## config.mk

```make
export PLATFORM = asap7
export DESIGN_NAME = seven_seg_scan_ctrl
export DESIGN_NICKNAME = d
export VERILOG_FILES = /design/src/rtl/seven_seg_pkg.sv /design/src/rtl/seven_seg_decoder.sv /design/src/rtl/seven_seg_scan_ctrl.sv
export SDC_FILE = /design/constraint.sdc
export NUM_CORES = 1
export LEC_CHECK = 0
export ABC_AREA = 1
export BUFFER_PORTS_ARGS = -buffer_cell BUFx2_ASAP7_75t_R
export CAP_MARGIN = 10
export CELL_PAD_IN_SITES_DETAIL_PLACEMENT = 1
export CELL_PAD_IN_SITES_GLOBAL_PLACEMENT = 1
export CORE_UTILIZATION = 40
export CORNER = TC
export DETAILED_ROUTE_END_ITERATION = 16
export PLACE_DENSITY = 0.79
export SYNTH_ARGS = -nofsm -noshare
export SYNTH_HDL_FRONTEND = slang
export SYNTH_SLANG_ARGS = --single-unit
export TNS_END_PERCENT = 100
```

## constraint.sdc

```tcl
# times in ps, capacitances in fF
create_clock -name clk -period 435 [get_ports clk]
set_input_delay 108.75 -clock clk [delete_from_list [all_inputs] [get_ports clk]]
set_output_delay 108.75 -clock clk [all_outputs]
set_load 3 [all_outputs]
```

## src/rtl/seven_seg_pkg.sv

```systemverilog
// Shared types, constants and polarity helper for the seven-segment scan controller.
package seven_seg_pkg;

    typedef enum logic {
        BLANK = 1'b0,
        SHOW  = 1'b1
    } scan_state_t;

    localparam logic [6:0] SEG_OFF_CA = 7'h7F;
    localparam logic [6:0] SEG_OFF_CC = 7'h00;

    // Converts an active-high segment pattern into the pin level for the display type.
    function automatic logic [6:0] seg_polarity(logic [6:0] active_high, bit ca);
        return ca ? ~active_high : active_high;
    endfunction

endpackage

```

## src/rtl/seven_seg_decoder.sv

```systemverilog
// Hex nibble to seven-segment pattern {a,b,c,d,e,f,g}, polarity applied; purely combinational.
module seven_seg_decoder
    import seven_seg_pkg::*;
#(
    parameter bit COMMON_ANODE = 1'b1
) (
    input  logic [3:0] nibble,
    output logic [6:0] seg
);

    logic [6:0] lit;

    always_comb begin
        lit = 7'h00;
        case (nibble)
            4'h0: lit = 7'h7E;
            4'h1: lit = 7'h30;
            4'h2: lit = 7'h6D;
            4'h3: lit = 7'h79;
            4'h4: lit = 7'h33;
            4'h5: lit = 7'h5B;
            4'h6: lit = 7'h5F;
            4'h7: lit = 7'h70;
            4'h8: lit = 7'h7F;
            4'h9: lit = 7'h7B;
            4'hA: lit = 7'h77;
            4'hB: lit = 7'h1F;
            4'hC: lit = 7'h4E;
            4'hD: lit = 7'h3D;
            4'hE: lit = 7'h4F;
            4'hF: lit = 7'h47;
            default: lit = 7'h00;
        endcase
        seg = seg_polarity(lit, COMMON_ANODE);
    end

endmodule

```

## src/rtl/seven_seg_scan_ctrl.sv

```systemverilog
// Time-multiplexed N-digit seven-segment scanner with tear-free shadow loading,
// inter-digit blanking, leading-zero suppression and registered pin outputs.
module seven_seg_scan_ctrl
    import seven_seg_pkg::*;
#(
    parameter int NUM_DIGITS       = 4,
    parameter int DIGIT_TICKS      = 12000,
    parameter int BLANK_TICKS      = 240,
    parameter bit COMMON_ANODE     = 1'b1,
    parameter bit DIGIT_ACTIVE_LOW = 1'b1
) (
    input  logic                      clk,
    input  logic                      rst_n,
    input  logic [4*NUM_DIGITS-1:0]   load_data,
    input  logic [NUM_DIGITS-1:0]     load_dp,
    input  logic                      load_valid,
    output logic                      load_ready,
    input  logic                      lz_en,
    input  logic                      disp_en,
    output logic [6:0]                seg_out,
    output logic                      dp_out,
    output logic [NUM_DIGITS-1:0]     dig_sel,
    output logic                      frame_start
);

    localparam int CNT_W = $clog2(DIGIT_TICKS);
    localparam int IDX_W = (NUM_DIGITS > 1) ? $clog2(NUM_DIGITS) : 1;

    localparam logic [CNT_W-1:0]      CNT_LAST   = CNT_W'(DIGIT_TICKS - 1);
    localparam logic [CNT_W-1:0]      BLANK_LAST = CNT_W'(BLANK_TICKS - 1);
    localparam logic [IDX_W-1:0]      IDX_LAST   = IDX_W'(NUM_DIGITS - 1);
    localparam logic [6:0]            SEG_OFF    = COMMON_ANODE ? SEG_OFF_CA : SEG_OFF_CC;
    localparam logic                  DP_OFF     = COMMON_ANODE;
    localparam logic [NUM_DIGITS-1:0] DIG_OFF    = {NUM_DIGITS{DIGIT_ACTIVE_LOW}};

    scan_state_t               state;
    logic [CNT_W-1:0]          cnt;
    logic [IDX_W-1:0]          idx;
    logic                      started;

    logic [4*NUM_DIGITS-1:0]   active_data;
    logic [NUM_DIGITS-1:0]     active_dp;
    logic [4*NUM_DIGITS-1:0]   shadow_data;
    logic [NUM_DIGITS-1:0]     shadow_dp;
    logic                      pending;

    logic                      slot_end;
    logic                      commit;
    logic [3:0]                nibble;
    logic [6:0]                dec_seg;
    logic [NUM_DIGITS-1:0]     onehot;
    logic [NUM_DIGITS-1:0]     lz_mask;
    logic                      zero_run;

    assign load_ready = ~pending;
    assign slot_end   = (cnt == CNT_LAST);
    // The very first cycle out of reset counts as a frame boundary too.
    assign commit     = (slot_end && (idx == IDX_LAST)) || !started;
    assign nibble     = active_data[{idx, 2'b00} +: 4];
    assign onehot     = NUM_DIGITS'(1) << idx;

    // lz_mask[k] is set when every nibble from the top digit down to k is zero.
    always_comb begin
        zero_run = 1'b1;
        lz_mask  = '0;
        for (int k = NUM_DIGITS - 1; k >= 1; k--) begin
            zero_run   = zero_run & (active_data[4*k +: 4] == 4'h0);
            lz_mask[k] = zero_run;
        end
    end

    seven_seg_decoder #(
        .COMMON_ANODE(COMMON_ANODE)
    ) u_decoder (
        .nibble(nibble),
        .seg   (dec_seg)
    );

    always_ff @(posedge clk or negedge rst_n) begin
        if (!rst_n) begin
            state       <= BLANK;
            cnt         <= '0;
            idx         <= '0;
            started     <= 1'b0;
            frame_start <= 1'b0;
            seg_out     <= SEG_OFF;
            dp_out      <= DP_OFF;
            dig_sel     <= DIG_OFF;
        end else begin
            started <= 1'b1;
            cnt     <= slot_end ? '0 : cnt + 1'b1;
            if (slot_end) begin
                idx <= (idx == IDX_LAST) ? '0 : idx + 1'b1;
            end

            case (state)
                BLANK:   if (cnt == BLANK_LAST) state <= SHOW;
                SHOW:    if (slot_end) state <= BLANK;
                default: state <= BLANK;
            endcase

            // Pins lag the scan state by one cycle, so the pulse marks digit 0's first blank output.
            frame_start <= (cnt == '0) && (idx == '0);

            if (disp_en && (state == SHOW)) begin
                seg_out <= (lz_en && lz_mask[idx]) ? SEG_OFF : dec_seg;
                dp_out  <= COMMON_ANODE ? ~active_dp[idx] : active_dp[idx];
                dig_sel <= DIGIT_ACTIVE_LOW ? ~onehot : onehot;
            end else begin
                seg_out <= SEG_OFF;
                dp_out  <= DP_OFF;
                dig_sel <= DIG_OFF;
            end
        end
    end

    // Shadow handshake and frame-boundary commit; the two never coincide since ready is low while pending.
    always_ff @(posedge clk or negedge rst_n) begin
        if (!rst_n) begin
            active_data <= '0;
            active_dp   <= '0;
            shadow_data <= '0;
            shadow_dp   <= '0;
            pending     <= 1'b0;
        end else begin
            if (commit && pending) begin
                active_data <= shadow_data;
                active_dp   <= shadow_dp;
                pending     <= 1'b0;
            end else if (load_valid && !pending) begin
                shadow_data <= load_data;
                shadow_dp   <= load_dp;
                pending     <= 1'b1;
            end
        end
    end

endmodule
```

### Word level (Yosys, flattened, before mapping)

Memory sizes are Yosys's and may differ from the RTL's.
Cells that the tools add are included.

| word-level totals | value |
|---|---|
| memories kept | 1 |
| register bits | 72 |
| bits of input ports | 25 |
| logic and storage cells | 61 |
| output and inout bits | 14 |
| bits in read-only memories | 112 |

Memory list:

| name | words | width | read ports | clocked after memory_dff | write ports | RTL line | text |
|---|---|---|---|---|---|---|---|
| (no name shown) | 16 | 7 | 1 | 0 | 0 | seven_seg_decoder.sv:15 | `case (nibble)` |

| cells by class | value |
|---|---|
| $lt $le $gt $ge | 1 |
| bitwise logic cells | 8 |
| reductions and logical operators | 16 |
| $add $sub $neg | 2 |
| multiplexer cells | 15 |
| eq/ne operators | 3 |
| shifts and indexed selects | 2 |

Operators by type and width:

| cell | count |
|---|---|
| $shiftx A16 B5 Y4 | 1 |
| $add A14 B1 Y14 const B | 1 |
| $eq A14 B14 Y1 const B | 1 |
| $eq A14 B8 Y1 const B | 1 |
| $logic_not A14 Y1 | 1 |
| $mux W14 | 1 |
| $mux W7 | 2 |
| $logic_not A4 Y1 | 3 |
| $mux W1 | 7 |
| $not A7 Y7 | 1 |
| $logic_and A1 B1 Y1 | 6 |
| $bmux W1 S2 | 2 |
| $mux W4 | 1 |
| $not A1 Y1 | 4 |
| $not A4 Y4 | 1 |
| $shl A1 B2 Y4 const A | 1 |
| $lt A2 B3 Y1 const B | 1 |
| $add A2 B1 Y2 const B | 1 |
| $and A1 B1 Y1 | 2 |
| $eq A2 B2 Y1 const B | 1 |
| $logic_not A1 Y1 | 2 |
| $logic_not A2 Y1 | 1 |
| $mux W2 | 1 |
| $pmux W1 S2 | 1 |
| other kinds (3) | 3 |

### Logic depth before layout (Yosys ltp)

Gate-level depths: netlist (run 1).

| logic depth | value |
|---|---|
| depth in word-level cells | 8 |
| mapped depth | 10 |

### By module

From an unflattened synthesis (run 1), not the netlist that was laid out.

| unflattened totals | value |
|---|---|
| cell total of the unflattened synthesis | 407 |
| area, all modules | 58.451 µm² |

Modules (own cells, without submodules):

| module | instances | cells an instance | area each (µm²) |
|---|---|---|---|
| seven_seg_scan_ctrl | 1 | 369 | 54.136 |
| seven_seg_decoder | 1 | 38 | 4.316 |

### Least setup slack after synthesis (run 1)

Ideal clock, no wire load.

| timing | value |
|---|---|
| path kind | register -> register |
| start point | reg cnt[5] |
| end point | reg active_data[0] |
| setup time | 22.2 ps |
| stages on the path, launching flop included | 11 |
| buffers on the path | 1 |
| slack | 162.5 ps |
| required time | 412.8 ps |
| arrival time | 250.3 ps |
| cell sequence | DFFASRHQNx1 > INVx3 > NOR2x2 > NAND2x1 > NOR2x2 > NAND2x2 > OAI21x1 > NAND2x2 > BUFx12f > NAND2x2 > NAND2x2 |

| between the ends | value |
|---|---|
| longest elaborated chain between the ends | 4 |

Ends and longest elaborated chain:

| element | RTL line | text |
|---|---|---|
| start, declared | seven_seg_scan_ctrl.sv:37 | `logic [CNT_W-1:0] cnt;` |
| start signal, assigned | seven_seg_scan_ctrl.sv:91 | `cnt <= slot_end ? '0 : cnt + 1'b1;` |
| $eq A14 B14 Y1 | seven_seg_scan_ctrl.sv:56 | `assign slot_end = (cnt == CNT_LAST);` |
| $logic_and A1 B1 Y1 | seven_seg_scan_ctrl.sv:58 | `assign commit = (slot_end && (idx == IDX_LAST)) \|\| !started;` |
| $logic_or A1 B1 Y1 | seven_seg_scan_ctrl.sv:58 |  |
| $logic_and A1 B1 Y1 | seven_seg_scan_ctrl.sv:126 | `if (commit && pending) begin` |
| end signal, assigned | seven_seg_scan_ctrl.sv:127 | `active_data <= shadow_data;` |
| end, declared | seven_seg_scan_ctrl.sv:41 | `logic [4*NUM_DIGITS-1:0] active_data;` |

Every way passes these cells.
A chain may end at the register's enable or synchronous reset.

### Final worst setup path (run 1)

| timing | value |
|---|---|
| start point | reg cnt[5] |
| end point | reg active_data[13] |

The elaborated chain is that of the path after synthesis.

==> key figures, run 1 <==
Route
  – WL/cell: 1.51 um
  – Remaining DRCs: 0
  – Router iterations before antenna repair: 2
  – Routed wl M3: 491 um
  – M4 wire len: 57 um
  – Antenna-violating nets left: 0
  – DR vias/cell: 5.60
  – DR iter-0 viols: 77
  – Via count: 3,650
  – M2 wire length: 414 um
  – Post-Route WL: 983 um

Critical path
  – CP Capture Type: flip-flop
  – R2R depth: 10
  – Setup CP Type: reg2reg
  – Crit path required time: 480 ps
  – CP Launch Type: flip-flop
  – Crit path arrival time: 385 ps
  – Max FO, Critical Path: 14

Synthesis
  – Dominant cells by area after synthesis: DFFASRHQNx1 43%, NAND2x2 10%, NOR2x1 7.7%, NAND3x1 5.6%, INVx1 5.5%
  – Top-count cell post-synth: INVx1
  – Adder-cell area share of the yosys netlist: 0
  – Syn avg cell area: 0.142 um^2
  – Post-synthesis compound-gate area fraction: 0.116
  – Ys async rst share: 1.00
  – Primary FF master, synth: DFFASRHQNx1
  – Top cell type's share of synthesized area: 0.435
  – Synth area leader: DFFASRHQNx1
  – Synth top cells by count: 79 x INVx1, 72 x DFFASRHQNx1, 55 x NOR2x1
  – Cell area after synthesis: 62.8 um^2
  – Yosys Warn Count: 1
  – Sequential share of the synthesized area: 0.435
  – Largest family of logic cells by synthesized area: simple AND/OR/NAND/NOR gates
  – #FFs+latches synth: 72
  – Area share of and/or/nand/nor cells after synthesis: 0.345
  – Mapped Cells: 442
  – Cell variety after synth: 28
  – XOR/XNOR Fraction of Synth Area: 0.0179

STA
  – RSZ-0062 raised after global routing: no
  – Slew Limit Headroom: 0.366
  – Fmax: 2.95 GHz
  – Min cycle time layout: 339 ps
  – Slew Limit Fails: 0
  – TNS Setup: 0 ps
  – Hold Vio Cnt, Final: 0
  – Worst hold slack: 60.8 ps
  – Final worst clock skew: 4.48 ps
  – Period utilization: 0.780
  – Final Setup Violations: 0
  – Worst-Margin Slew: 203 ps

Global route
  – Total GRT Usage: 0.0618
  – First-pass GRT wire length: 1.69 mm
  – GRT overflow: 0
  – Number of global-route vias before repair: 3,680
  – Largest net degree at the start of global routing: 41

Final layout
  – Fin util: 0.467
  – Area growth, synth to finish: 15.1%
  – N_diodes: 0
  – Layout net count: 580
  – Share of cells above drive strength 1: 0.243

Min path
  – Hold Path Cell Cnt: 0
  – Min-delay worst type: reg2reg

CTS
  – Post-CTS Setup Bufs: 0
  – CTS root buf: BUFx4
  – TritonCTS Buffers: 9
  – CTS tree: done
  – CTS max path bufs: 2
  – Clk slew on worst S/H paths: 24 ps
  – H-tree levels: 3
  – Sink Count: 72
  – Worst-Skew Late Latency: 64 ps
  – Hold buffers post-CTS: 0
  – PostCTS Resize Cnt: 0

Floorplanning
  – # IOs: 39
  – Die height: 14.5 um
  – Die ar.: 211 um^2
  – Core Rows: 46
  – Initial Utilization: 0.405
  – Die Wd: 14.5 um
  – Core Footprint: 155 um^2

Power and ir drop
  – Leak: 47.6 nW
  – Total Power: 0.553 mW
  – VDD IR max: 1600 uV
  – Pwr dens: 7650 nW/um^2

Placed design
  – Dpl hpwl: 781 um
  – IO Port Bufs: 38
  – GPL Wtd Cong: 0.534

Run
  – Maxcap violations: 0

Status
  – Run status: complete, no violations
-- where the power goes --
group	switching, mW	total [mW]	internal (mW)
Combinational	0.120	0.195	0.0753
Sequential	0.0233	0.218	0.195
Clock	0.0683	0.140	0.0717
Total	0.211	0.553	0.342
-- cells in the final DEF, fill, tap and decap left out --
cell type,count
INVx1,79
TIEHIx1,73
DFFASRHQNx1,72
NOR2x1,55
NAND2x2,44
BUFx2,41
NAND2x1,36
AO21x1,30
NAND3x1,22
OAI21x1,20
AOI21x1,15
AND3x1,12
AND2x2,10
BUFx4,9
NOR2x2,7
XOR2x2,7
INVx2,4
BUFx3,4
AO22x1,3
BUFx10,3
OR4x1,2
OA21x2,2
AND4x1,2
INVx3,1
AND3x2,1
OR3x1,1
AND5x1,1
OR5x1,1
INVx4,1
BUFx8,1
BUFx6f,1
-- stage by stage --
| stage | cell area (um^2) | std cells | setup WS, ps |
|---|---|---|---|
| after detailed placement | 70.5 | 636 | 97.2 |
| after floorplan | 66.0 | 514 | 162 |
| after global placement | 70.5 | 636 | 100 |
| final | 72.3 | 652 | 95.6 |
| after global routing | 72.3 | 652 | 82.6 |
| after CTS | 72.3 | 652 | 95.4 |
-- worst max-delay path: stages (launching register included) --
cell and delay [ps]:
DFFASRHQNx1 82, INVx3 23, NOR2x2 15, NAND2x1 22, NOR2x2 15, NAND2x2 18
OAI21x1 17, NAND2x2 42, BUFx6f 46, NAND2x2 17, NAND2x2 12
-- final timing paths --
kind                              from         endpoint  slack [ps]
worst max-delay path            cnt[5]  active_data[13]          96
worst min-delay path            cnt[0]           cnt[0]          61
worst max register to register  cnt[5]  active_data[13]          96
worst min register to register  cnt[0]           cnt[0]          61
max in group asynchronous        rst_n     shadow_dp[3]         248
min in group asynchronous        rst_n           cnt[1]          83
-- kinds of logic (layout without fill, tap and decap cells) --
kind of cell	count (synthesis)	after routing
AO/OA/AOI/OAI	70	70
buffers and inverters	98	144
other	1	73
flip-flops	72	72
AND/OR/NAND/NOR	194	194
XOR/XNOR	7	7
-- sequential cells by signal, indices dropped and copies added, names as in the netlist --
signal,count
active_data,16
active_dp,4
cnt,14
dig_sel,4
dp_out,1
frame_start,1
idx,2
pending,1
seg_out,7
shadow_data,16
shadow_dp,4
started,1
state,1
-- routing by layer --
| layer | track usage | part of all wire | vias to the layer above |
|---|---|---|---|
| M4 | 0.0218 | 0.058 | 18 |
| M7 | 0 | 0 | - |
| M5 | 0.0215 | 0.020 | 0 |
| M6 | 0 | 0 | 0 |
| M3 | 0.123 | 0.50 | 105 |
| M1 | - | - | 1506 |
| M2 | 0.135 | 0.42 | 2021 |
-- area by class of cell --
cell class	instances	area (um^2)
Clock inverter	1	0.0875
Tie cell	73	3.19
Multi-Input combinational cell	271	30.1
Tap cell	92	2.68
Fill cell	1039	82.6
Clock buffer	15	1.72
Timing Repair Buffer	44	3.47
Inverter	84	3.76
Sequential cell	72	27.3
No activity file was read; power rests on OpenSTA's default activity.
==> run 2, diff against run 1 <==
clock period = 315 ps   (was 435 ps; I/O delays follow)
==> key figures, run 2 (synthesized netlist as in run 1, its figures left out) <==
Floorplanning
  – Die Wd: 14.5 um (unchanged)
  – Die height: 14.5 um (unchanged)
  – Core Rows: 46 (unchanged)
  – # IOs: 39 (unchanged)
  – Die ar.: 211 um^2 (unchanged)
  – Core Footprint: 155 um^2 (unchanged)
  – Initial Utilization: 0.405 (unchanged)

Critical path
  – Critical Path Stages: 9 (-1)
  – Critical path, cell by cell: NOR2x2, NAND2x2, NOR2x2, NAND2x2, OAI21x1, NAND2x2, BUFx6f, NAND2x2, NAND2x2
  – Crit-path most repeated cell: NAND2x2
  – CP Launch Type: flip-flop
  – Critical path's slowest cell: DFFASRHQNx1
  – R2R depth: 9 (-1)
  – WP buf/inv: 1 (-1)
  – Setup CP Type: reg2reg
  – Max FO, Critical Path: 7 (-7)
  – R2r endpoint: active_data[12]
  – Crit path arrival time: 347 ps (-38 ps)
  – CP Capture Type: flip-flop
  – Worst r2r src: cnt[0]
  – CP peak stage delay: 78 ps (-4 ps)
  – R2r setup slk: 13 ps (-83 ps)
  – Crit path max-delay family: simple AND/OR/NAND/NOR gates
  – Crit path required time: 360 ps (-121 ps)

Global route
  – First-pass GRT wire length: 1.81 mm (+7.0%)
  – Largest net degree at the start of global routing: 32 (-22%)
  – Number of global-route vias before repair: 3,892 (+5.8%)
  – GRT overflow: 0 (unchanged)
  – Total GRT Usage: 0.0659 (+0.00413)

CTS
  – CTS max path bufs: 2 (unchanged)
  – H-tree levels: 3 (unchanged)
  – Hold buffers post-CTS: 0 (unchanged)
  – TritonCTS Buffers: 9 (unchanged)
  – Worst-Skew Late Latency: 62 ps (about the same)
  – Sink Count: 72 (unchanged)
  – Clk slew on worst S/H paths: 22 ps (about the same)
  – CTS tree: done
  – CTS root buf: BUFx4

Final layout
  – Fin util: 0.474 (+0.00753)
  – Layout net count: 591 (+1.9%)
  – Commonest non-fill, non-tap cell in the layout: INVx1
  – N_diodes: 0 (unchanged)
  – Most frequent cells in the layout: 79 x INVx1, 73 x TIEHIx1, 72 x DFFASRHQNx1
  – Share of cells above drive strength 1: 0.257 (+0.0146)
  – Area growth, synth to finish: 17.0%
  – Largest registers: active_data x16, shadow_data x16, cnt x14
  – Non-filler cells, final: 663 (+1.7%)
  – Design Area, Final: 73.5 um^2 (+1.6%)

STA
  – Hold Vio Cnt, Final: 0 (unchanged)
  – TNS Setup: 0 ps (unchanged)
  – RSZ-0062 raised after global routing: yes
  – Fmax: 3.31 GHz (+12%)
  – Slew Limit Headroom: 0.511 (+0.145)
  – Slew Limit Fails: 0 (unchanged)
  – Final Setup Violations: 0 (unchanged)
  – Final worst clock skew: 3.62 ps (-0.861 ps)
  – Setup ws final: 13.1 ps (-82.5 ps)
  – Period utilization: 0.959 (+0.178)
  – Min cycle time layout: 302 ps (-37.5 ps)
  – Worst hold slack: 33.9 ps (-26.9 ps)
  – Worst-Margin Slew: 156 ps (-46.4 ps)

Power and ir drop
  – Comb power frac: 0.352 (about the same)
  – Leak: 49.9 nW (+4.8%)
  – Clk network pwr share: 0.259 (+0.006)
  – VDD IR max: 2440 uV (+52%)
  – Pwr dens: 10,500 nW/um^2 (+38%)
  – NetSw: 0.293 mW (+39%)
  – Int Pwr: 0.481 mW (+41%)
  – Seq pwr share: 0.390 (-0.004)
  – Total Power: 0.774 mW (+40%)
  – Sw Share: 0.379 (-0.00381)

Min path
  – Min-delay src: load_data[9]
  – Hold EP: shadow_data[9]
  – Hold Path Cell Cnt: 2 (+2)
  – Min-delay worst type: in2reg

Route
  – DR vias/cell: 5.58 (-0.34%)
  – Post-Route WL: 1.02 mm (+3.7%)
  – WL/cell: 1.54 um (+1.9%)
  – Antenna-violating nets left: 0 (unchanged)
  – Router iterations before antenna repair: 4 (+2)
  – Via count: 3,699 (+1.3%)
  – DR iter-0 viols: 81 (+5.2%)
  – Remaining DRCs: 0 (unchanged)

Placed design
  – Placed Cells: 647 (+1.7%)
  – IO Port Bufs: 38 (unchanged)
  – Post-DP Area: 71.5 um^2 (+1.4%)
  – Dpl hpwl: 812 um (+4.0%)
  – Setup WS pre-CTS: 9.17 ps (-88.0 ps)
  – GPL Wtd Cong: 0.541 (+1.3%)

Status
  – Run status: complete, no violations

Run
  – Maxcap violations: 0 (unchanged)
==> run 2: cell count changes in the layout (fill, tap and decap cells not counted), sizes merged <==
cell | before | now
BUF | 59 | 70
==> run 2: layout make-up <==
class                      count  area (um^2)
sequential                    72         27.3
tap                           92         2.68
clock inverter                 1       0.0729
clock buffer                  15         1.82
timing repair buffer          55         4.55
multi-input combinational    271         30.1
fill                        1000         81.4
tie                           73         3.19
inverter                      84         3.76
==> run 2: layer usage <==
layer | track usage | wire length, um | vias to the layer above
M2 | 0.142 | 408 | 2059
M1 | - | - | 1528
M5 | 0.0229 | 26 | 0
M3 | 0.136 | 527 | 88
M6 | 0 | 0 | 0
M7 | 0 | 0 | -
M4 | 0.0207 | 56 | 24
==> run 2: worst reg2reg max path: stages (launching register included) <==
cell and delay, ps:
DFFASRHQNx1 78, NOR2x2 26, NAND2x2 30, NOR2x2 20, NAND2x2 17, OAI21x1 19, NAND2x2 32, BUFx6f 35
NAND2x2 17, NAND2x2 11
==> run 2: worst max-delay path by stage <==
| stage | from | end | slack [ps] |
|---|---|---|---|
| 6_report | cnt[0] | active_data[12] | 13 |
| 5_1_grt | cnt[0] | active_data[12] | -0.06 |
| 3_3_place_gp | cnt[12] | active_data[4] | 14 |
| 2_1_floorplan | cnt[5] | active_data[0] | 42 |
| 4_1_cts | cnt[12] | active_data[0] | 10 |
| 3_5_place_dp | cnt[12] | active_data[0] | 9 |
==> run 2: power groups by stage <==
stage / Clock [mW] / Sequential, mW / Combinational [mW]
finish: 0.200 / 0.302 / 0.272
global route: 0.211 / 0.305 / 0.290
CTS: 0.204 / 0.303 / 0.275
detailed placement: 0 / 0.309 / 0.275
global placement: 0 / 0.308 / 0.270
floorplan: 0 / 0.304 / 0.247
==> run 2: what timing repair did <==
item / CTS / global route
hold endpoints to repair: 0 / 0
endpoints found under the setup margin: 0 / 9
gates resized for setup: 0 / 3
setup buffers: 0 / 0
==> run 3, diff against run 2 <==
CAP_MARGIN = 20   (was 10)
CELL_PAD_IN_SITES_DETAIL_PLACEMENT = not set   (was 1)
CELL_PAD_IN_SITES_GLOBAL_PLACEMENT = not set   (was 1)
PLACE_DENSITY = 0.69   (was 0.79)
==> key figures, run 3 (synthesized netlist as in run 1, its figures left out) <==
STA
  – Min cycle time layout: 303 ps (+1.20 ps)
  – Fmax: 3.30 GHz (-0.40%)
  – Period utilization: 0.962 (+0.00381)
  – Final worst clock skew: 5.77 ps (+2.15 ps)
  – RSZ-0062 raised after global routing: no
  – Slew Limit Headroom: 0.620 (+0.108)
  – Setup ws final: 11.9 ps (-1.20 ps)
  – TNS Setup: 0 ps (unchanged)
  – Slew Limit Fails: 0 (unchanged)
  – Worst hold slack: 29.8 ps (-4.06 ps)
  – Hold Vio Cnt, Final: 0 (unchanged)
  – Worst-Margin Slew: 122 ps (-34.7 ps)
  – Final Setup Violations: 0 (unchanged)

Final layout
  – Fin util: 0.473 (-0.00141)
  – Area growth, synth to finish: 16.6%
  – Non-filler cells, final: 663 (unchanged)
  – Most frequent cells in the layout: 79 x INVx1, 73 x TIEHIx1, 72 x DFFASRHQNx1
  – Largest registers: active_data x16, shadow_data x16, cnt x14
  – Design Area, Final: 73.3 um^2 (-0.30%)
  – Area of the multi-input gates: 30.1 um^2 (unchanged)
  – Register cell area after layout: 27.3 um^2 (unchanged)
  – Layout net count: 591 (unchanged)
  – Share of cells above drive strength 1: 0.257 (unchanged)
  – Fill cells: 807 (-19%)
  – N_diodes: 0 (unchanged)
  – Commonest non-fill, non-tap cell in the layout: INVx1

Power and ir drop
  – Sw Share: 0.391 (+0.0122)
  – Int Pwr: 0.463 mW (-3.7%)
  – Leak: 49.6 nW (-0.69%)
  – VDD IR max: 2620 uV (+7.4%)
  – Comb power frac: 0.356 (+0.004)
  – Seq pwr share: 0.396 (+0.006)
  – Clk network pwr share: 0.248 (-0.011)
  – NetSw: 0.297 mW (+1.3%)
  – Pwr dens: 10,400 nW/um^2 (-1.5%)
  – Total Power: 0.760 mW (-1.8%)

Floorplanning
  – Core Footprint: 155 um^2 (unchanged)
  – Die ar.: 211 um^2 (unchanged)
  – Die height: 14.5 um (unchanged)
  – Die Wd: 14.5 um (unchanged)
  – # IOs: 39 (unchanged)
  – Initial Utilization: 0.405 (unchanged)
  – Core Rows: 46 (unchanged)

Global route
  – First-pass GRT wire length: 1.65 mm (-9.0%)
  – Number of global-route vias before repair: 3,564 (-8.4%)
  – Total GRT Usage: 0.0603 (-0.00554)
  – GRT overflow: 0 (unchanged)
  – Largest net degree at the start of global routing: 43 (+34%)

Placed design
  – GPL Wtd Cong: 0.539 (-0.33%)
  – Placed Cells: 646 (-0.15%)
  – IO Port Bufs: 38 (unchanged)
  – Post-DP Area: 71.4 um^2 (-0.20%)
  – Dpl hpwl: 753 um (-7.2%)
  – Setup WS pre-CTS: 11.2 ps (+2.04 ps)

Run
  – Maxcap violations: 0 (unchanged)

Route
  – DR vias/cell: 5.61 (+0.59%)
  – M4 wire len: 61 um (+8.9%)
  – M2 wire length: 386 um (-5.4%)
  – Max layer used: M5
  – Remaining DRCs: 0 (unchanged)
  – Antenna-violating nets left: 0 (unchanged)
  – DR iter-0 viols: 66 (-19%)
  – Post-Route WL: 968 um (-5.0%)
  – WL/cell: 1.46 um (-5.0%)
  – Routed wl M3: 492 um (-6.6%)
  – Router iterations before antenna repair: 3 (-1)
  – Via count: 3,721 (+0.59%)

Critical path
  – Crit path arrival time: 349 ps (+2 ps)
  – Critical path's slowest cell: DFFASRHQNx1
  – Critical path, cell by cell: INVx1, NOR2x1, AND3x2, NAND2x2, OAI21x1, BUFx4, NAND3x1, NAND2x2
  – CP Capture Type: flip-flop
  – Crit path required time: 361 ps (about the same)
  – Setup CP Type: reg2reg
  – Crit path max-delay family: simple AND/OR/NAND/NOR gates
  – Max FO, Critical Path: 20 (+13)
  – WP buf/inv: 2 (+1)
  – CP peak stage delay: 71 ps (-7 ps)
  – CP Launch Type: flip-flop
  – Crit-path most repeated cell: NAND2x2

CTS
  – H-tree levels: 3 (unchanged)
  – Worst-Skew Late Latency: 65 ps (+3 ps)
  – CTS max path bufs: 2 (unchanged)
  – Clk slew on worst S/H paths: 27 ps (+5 ps)
  – Sink Count: 72 (unchanged)
  – CTS root buf: BUFx4
  – TritonCTS Buffers: 9 (unchanged)
  – Hold buffers post-CTS: 0 (unchanged)
  – CTS tree: done

Status
  – Run status: complete, no violations

Min path
  – Min-delay worst type: in2reg
-- run 3: changes by cell type in the layout (fill, tap and decap cells not counted) --
cell and delta:
BUFx8 -2, BUFx3 +1, INVx6 +1, BUFx4f -1
BUFx4 +1, INVx4 +1, BUFx6f -1
-- run 3: area by class of cell --
type                    instances  share of cell area
multi-input cells             271               0.411
flip-flops and latches         72               0.373
repair buffers                 55              0.0611
inverters                      84              0.0513
tie cells                      73              0.0436
well taps                      92              0.0366
clock buffers                  13              0.0201
clock inverters                 3             0.00378
-- run 3: final timing paths --
kind                                     from         endpoint  depth (start not counted)  slack (ps)
worst max-delay path                  cnt[12]  active_data[14]                          8          12
worst min-delay path            load_data[14]  shadow_data[14]                          2          30
worst max register to register        cnt[12]  active_data[14]                          8          12
worst min register to register         cnt[0]           cnt[0]                          0          55
max in group asynchronous               rst_n          pending                          2         188
min in group asynchronous               rst_n           cnt[0]                          1          30
-- run 3: layer usage --
metal  vias up  GRT usage
M7           -          0
M6           0          0
M5           0     0.0225
M4          28     0.0197
M3         120      0.119
M2        2045      0.133
M1        1528          -
-- run 3: timing repair --
action | CTS | global route
resized for setup | 0 | 2
endpoints found under the setup margin | 0 | 12
setup buffers | 0 | 1
-- run 3: power by group through the flow --
| stage | combinational [mW] | sequential (mW) | clock, mW |
|---|---|---|---|
| after floorplan | 0.247 | 0.304 | 0 |
| after global placement | 0.268 | 0.307 | 0 |
| after detailed placement | 0.273 | 0.308 | 0 |
| after CTS | 0.273 | 0.302 | 0.192 |
| after global routing | 0.286 | 0.304 | 0.202 |
| final | 0.271 | 0.301 | 0.188 |
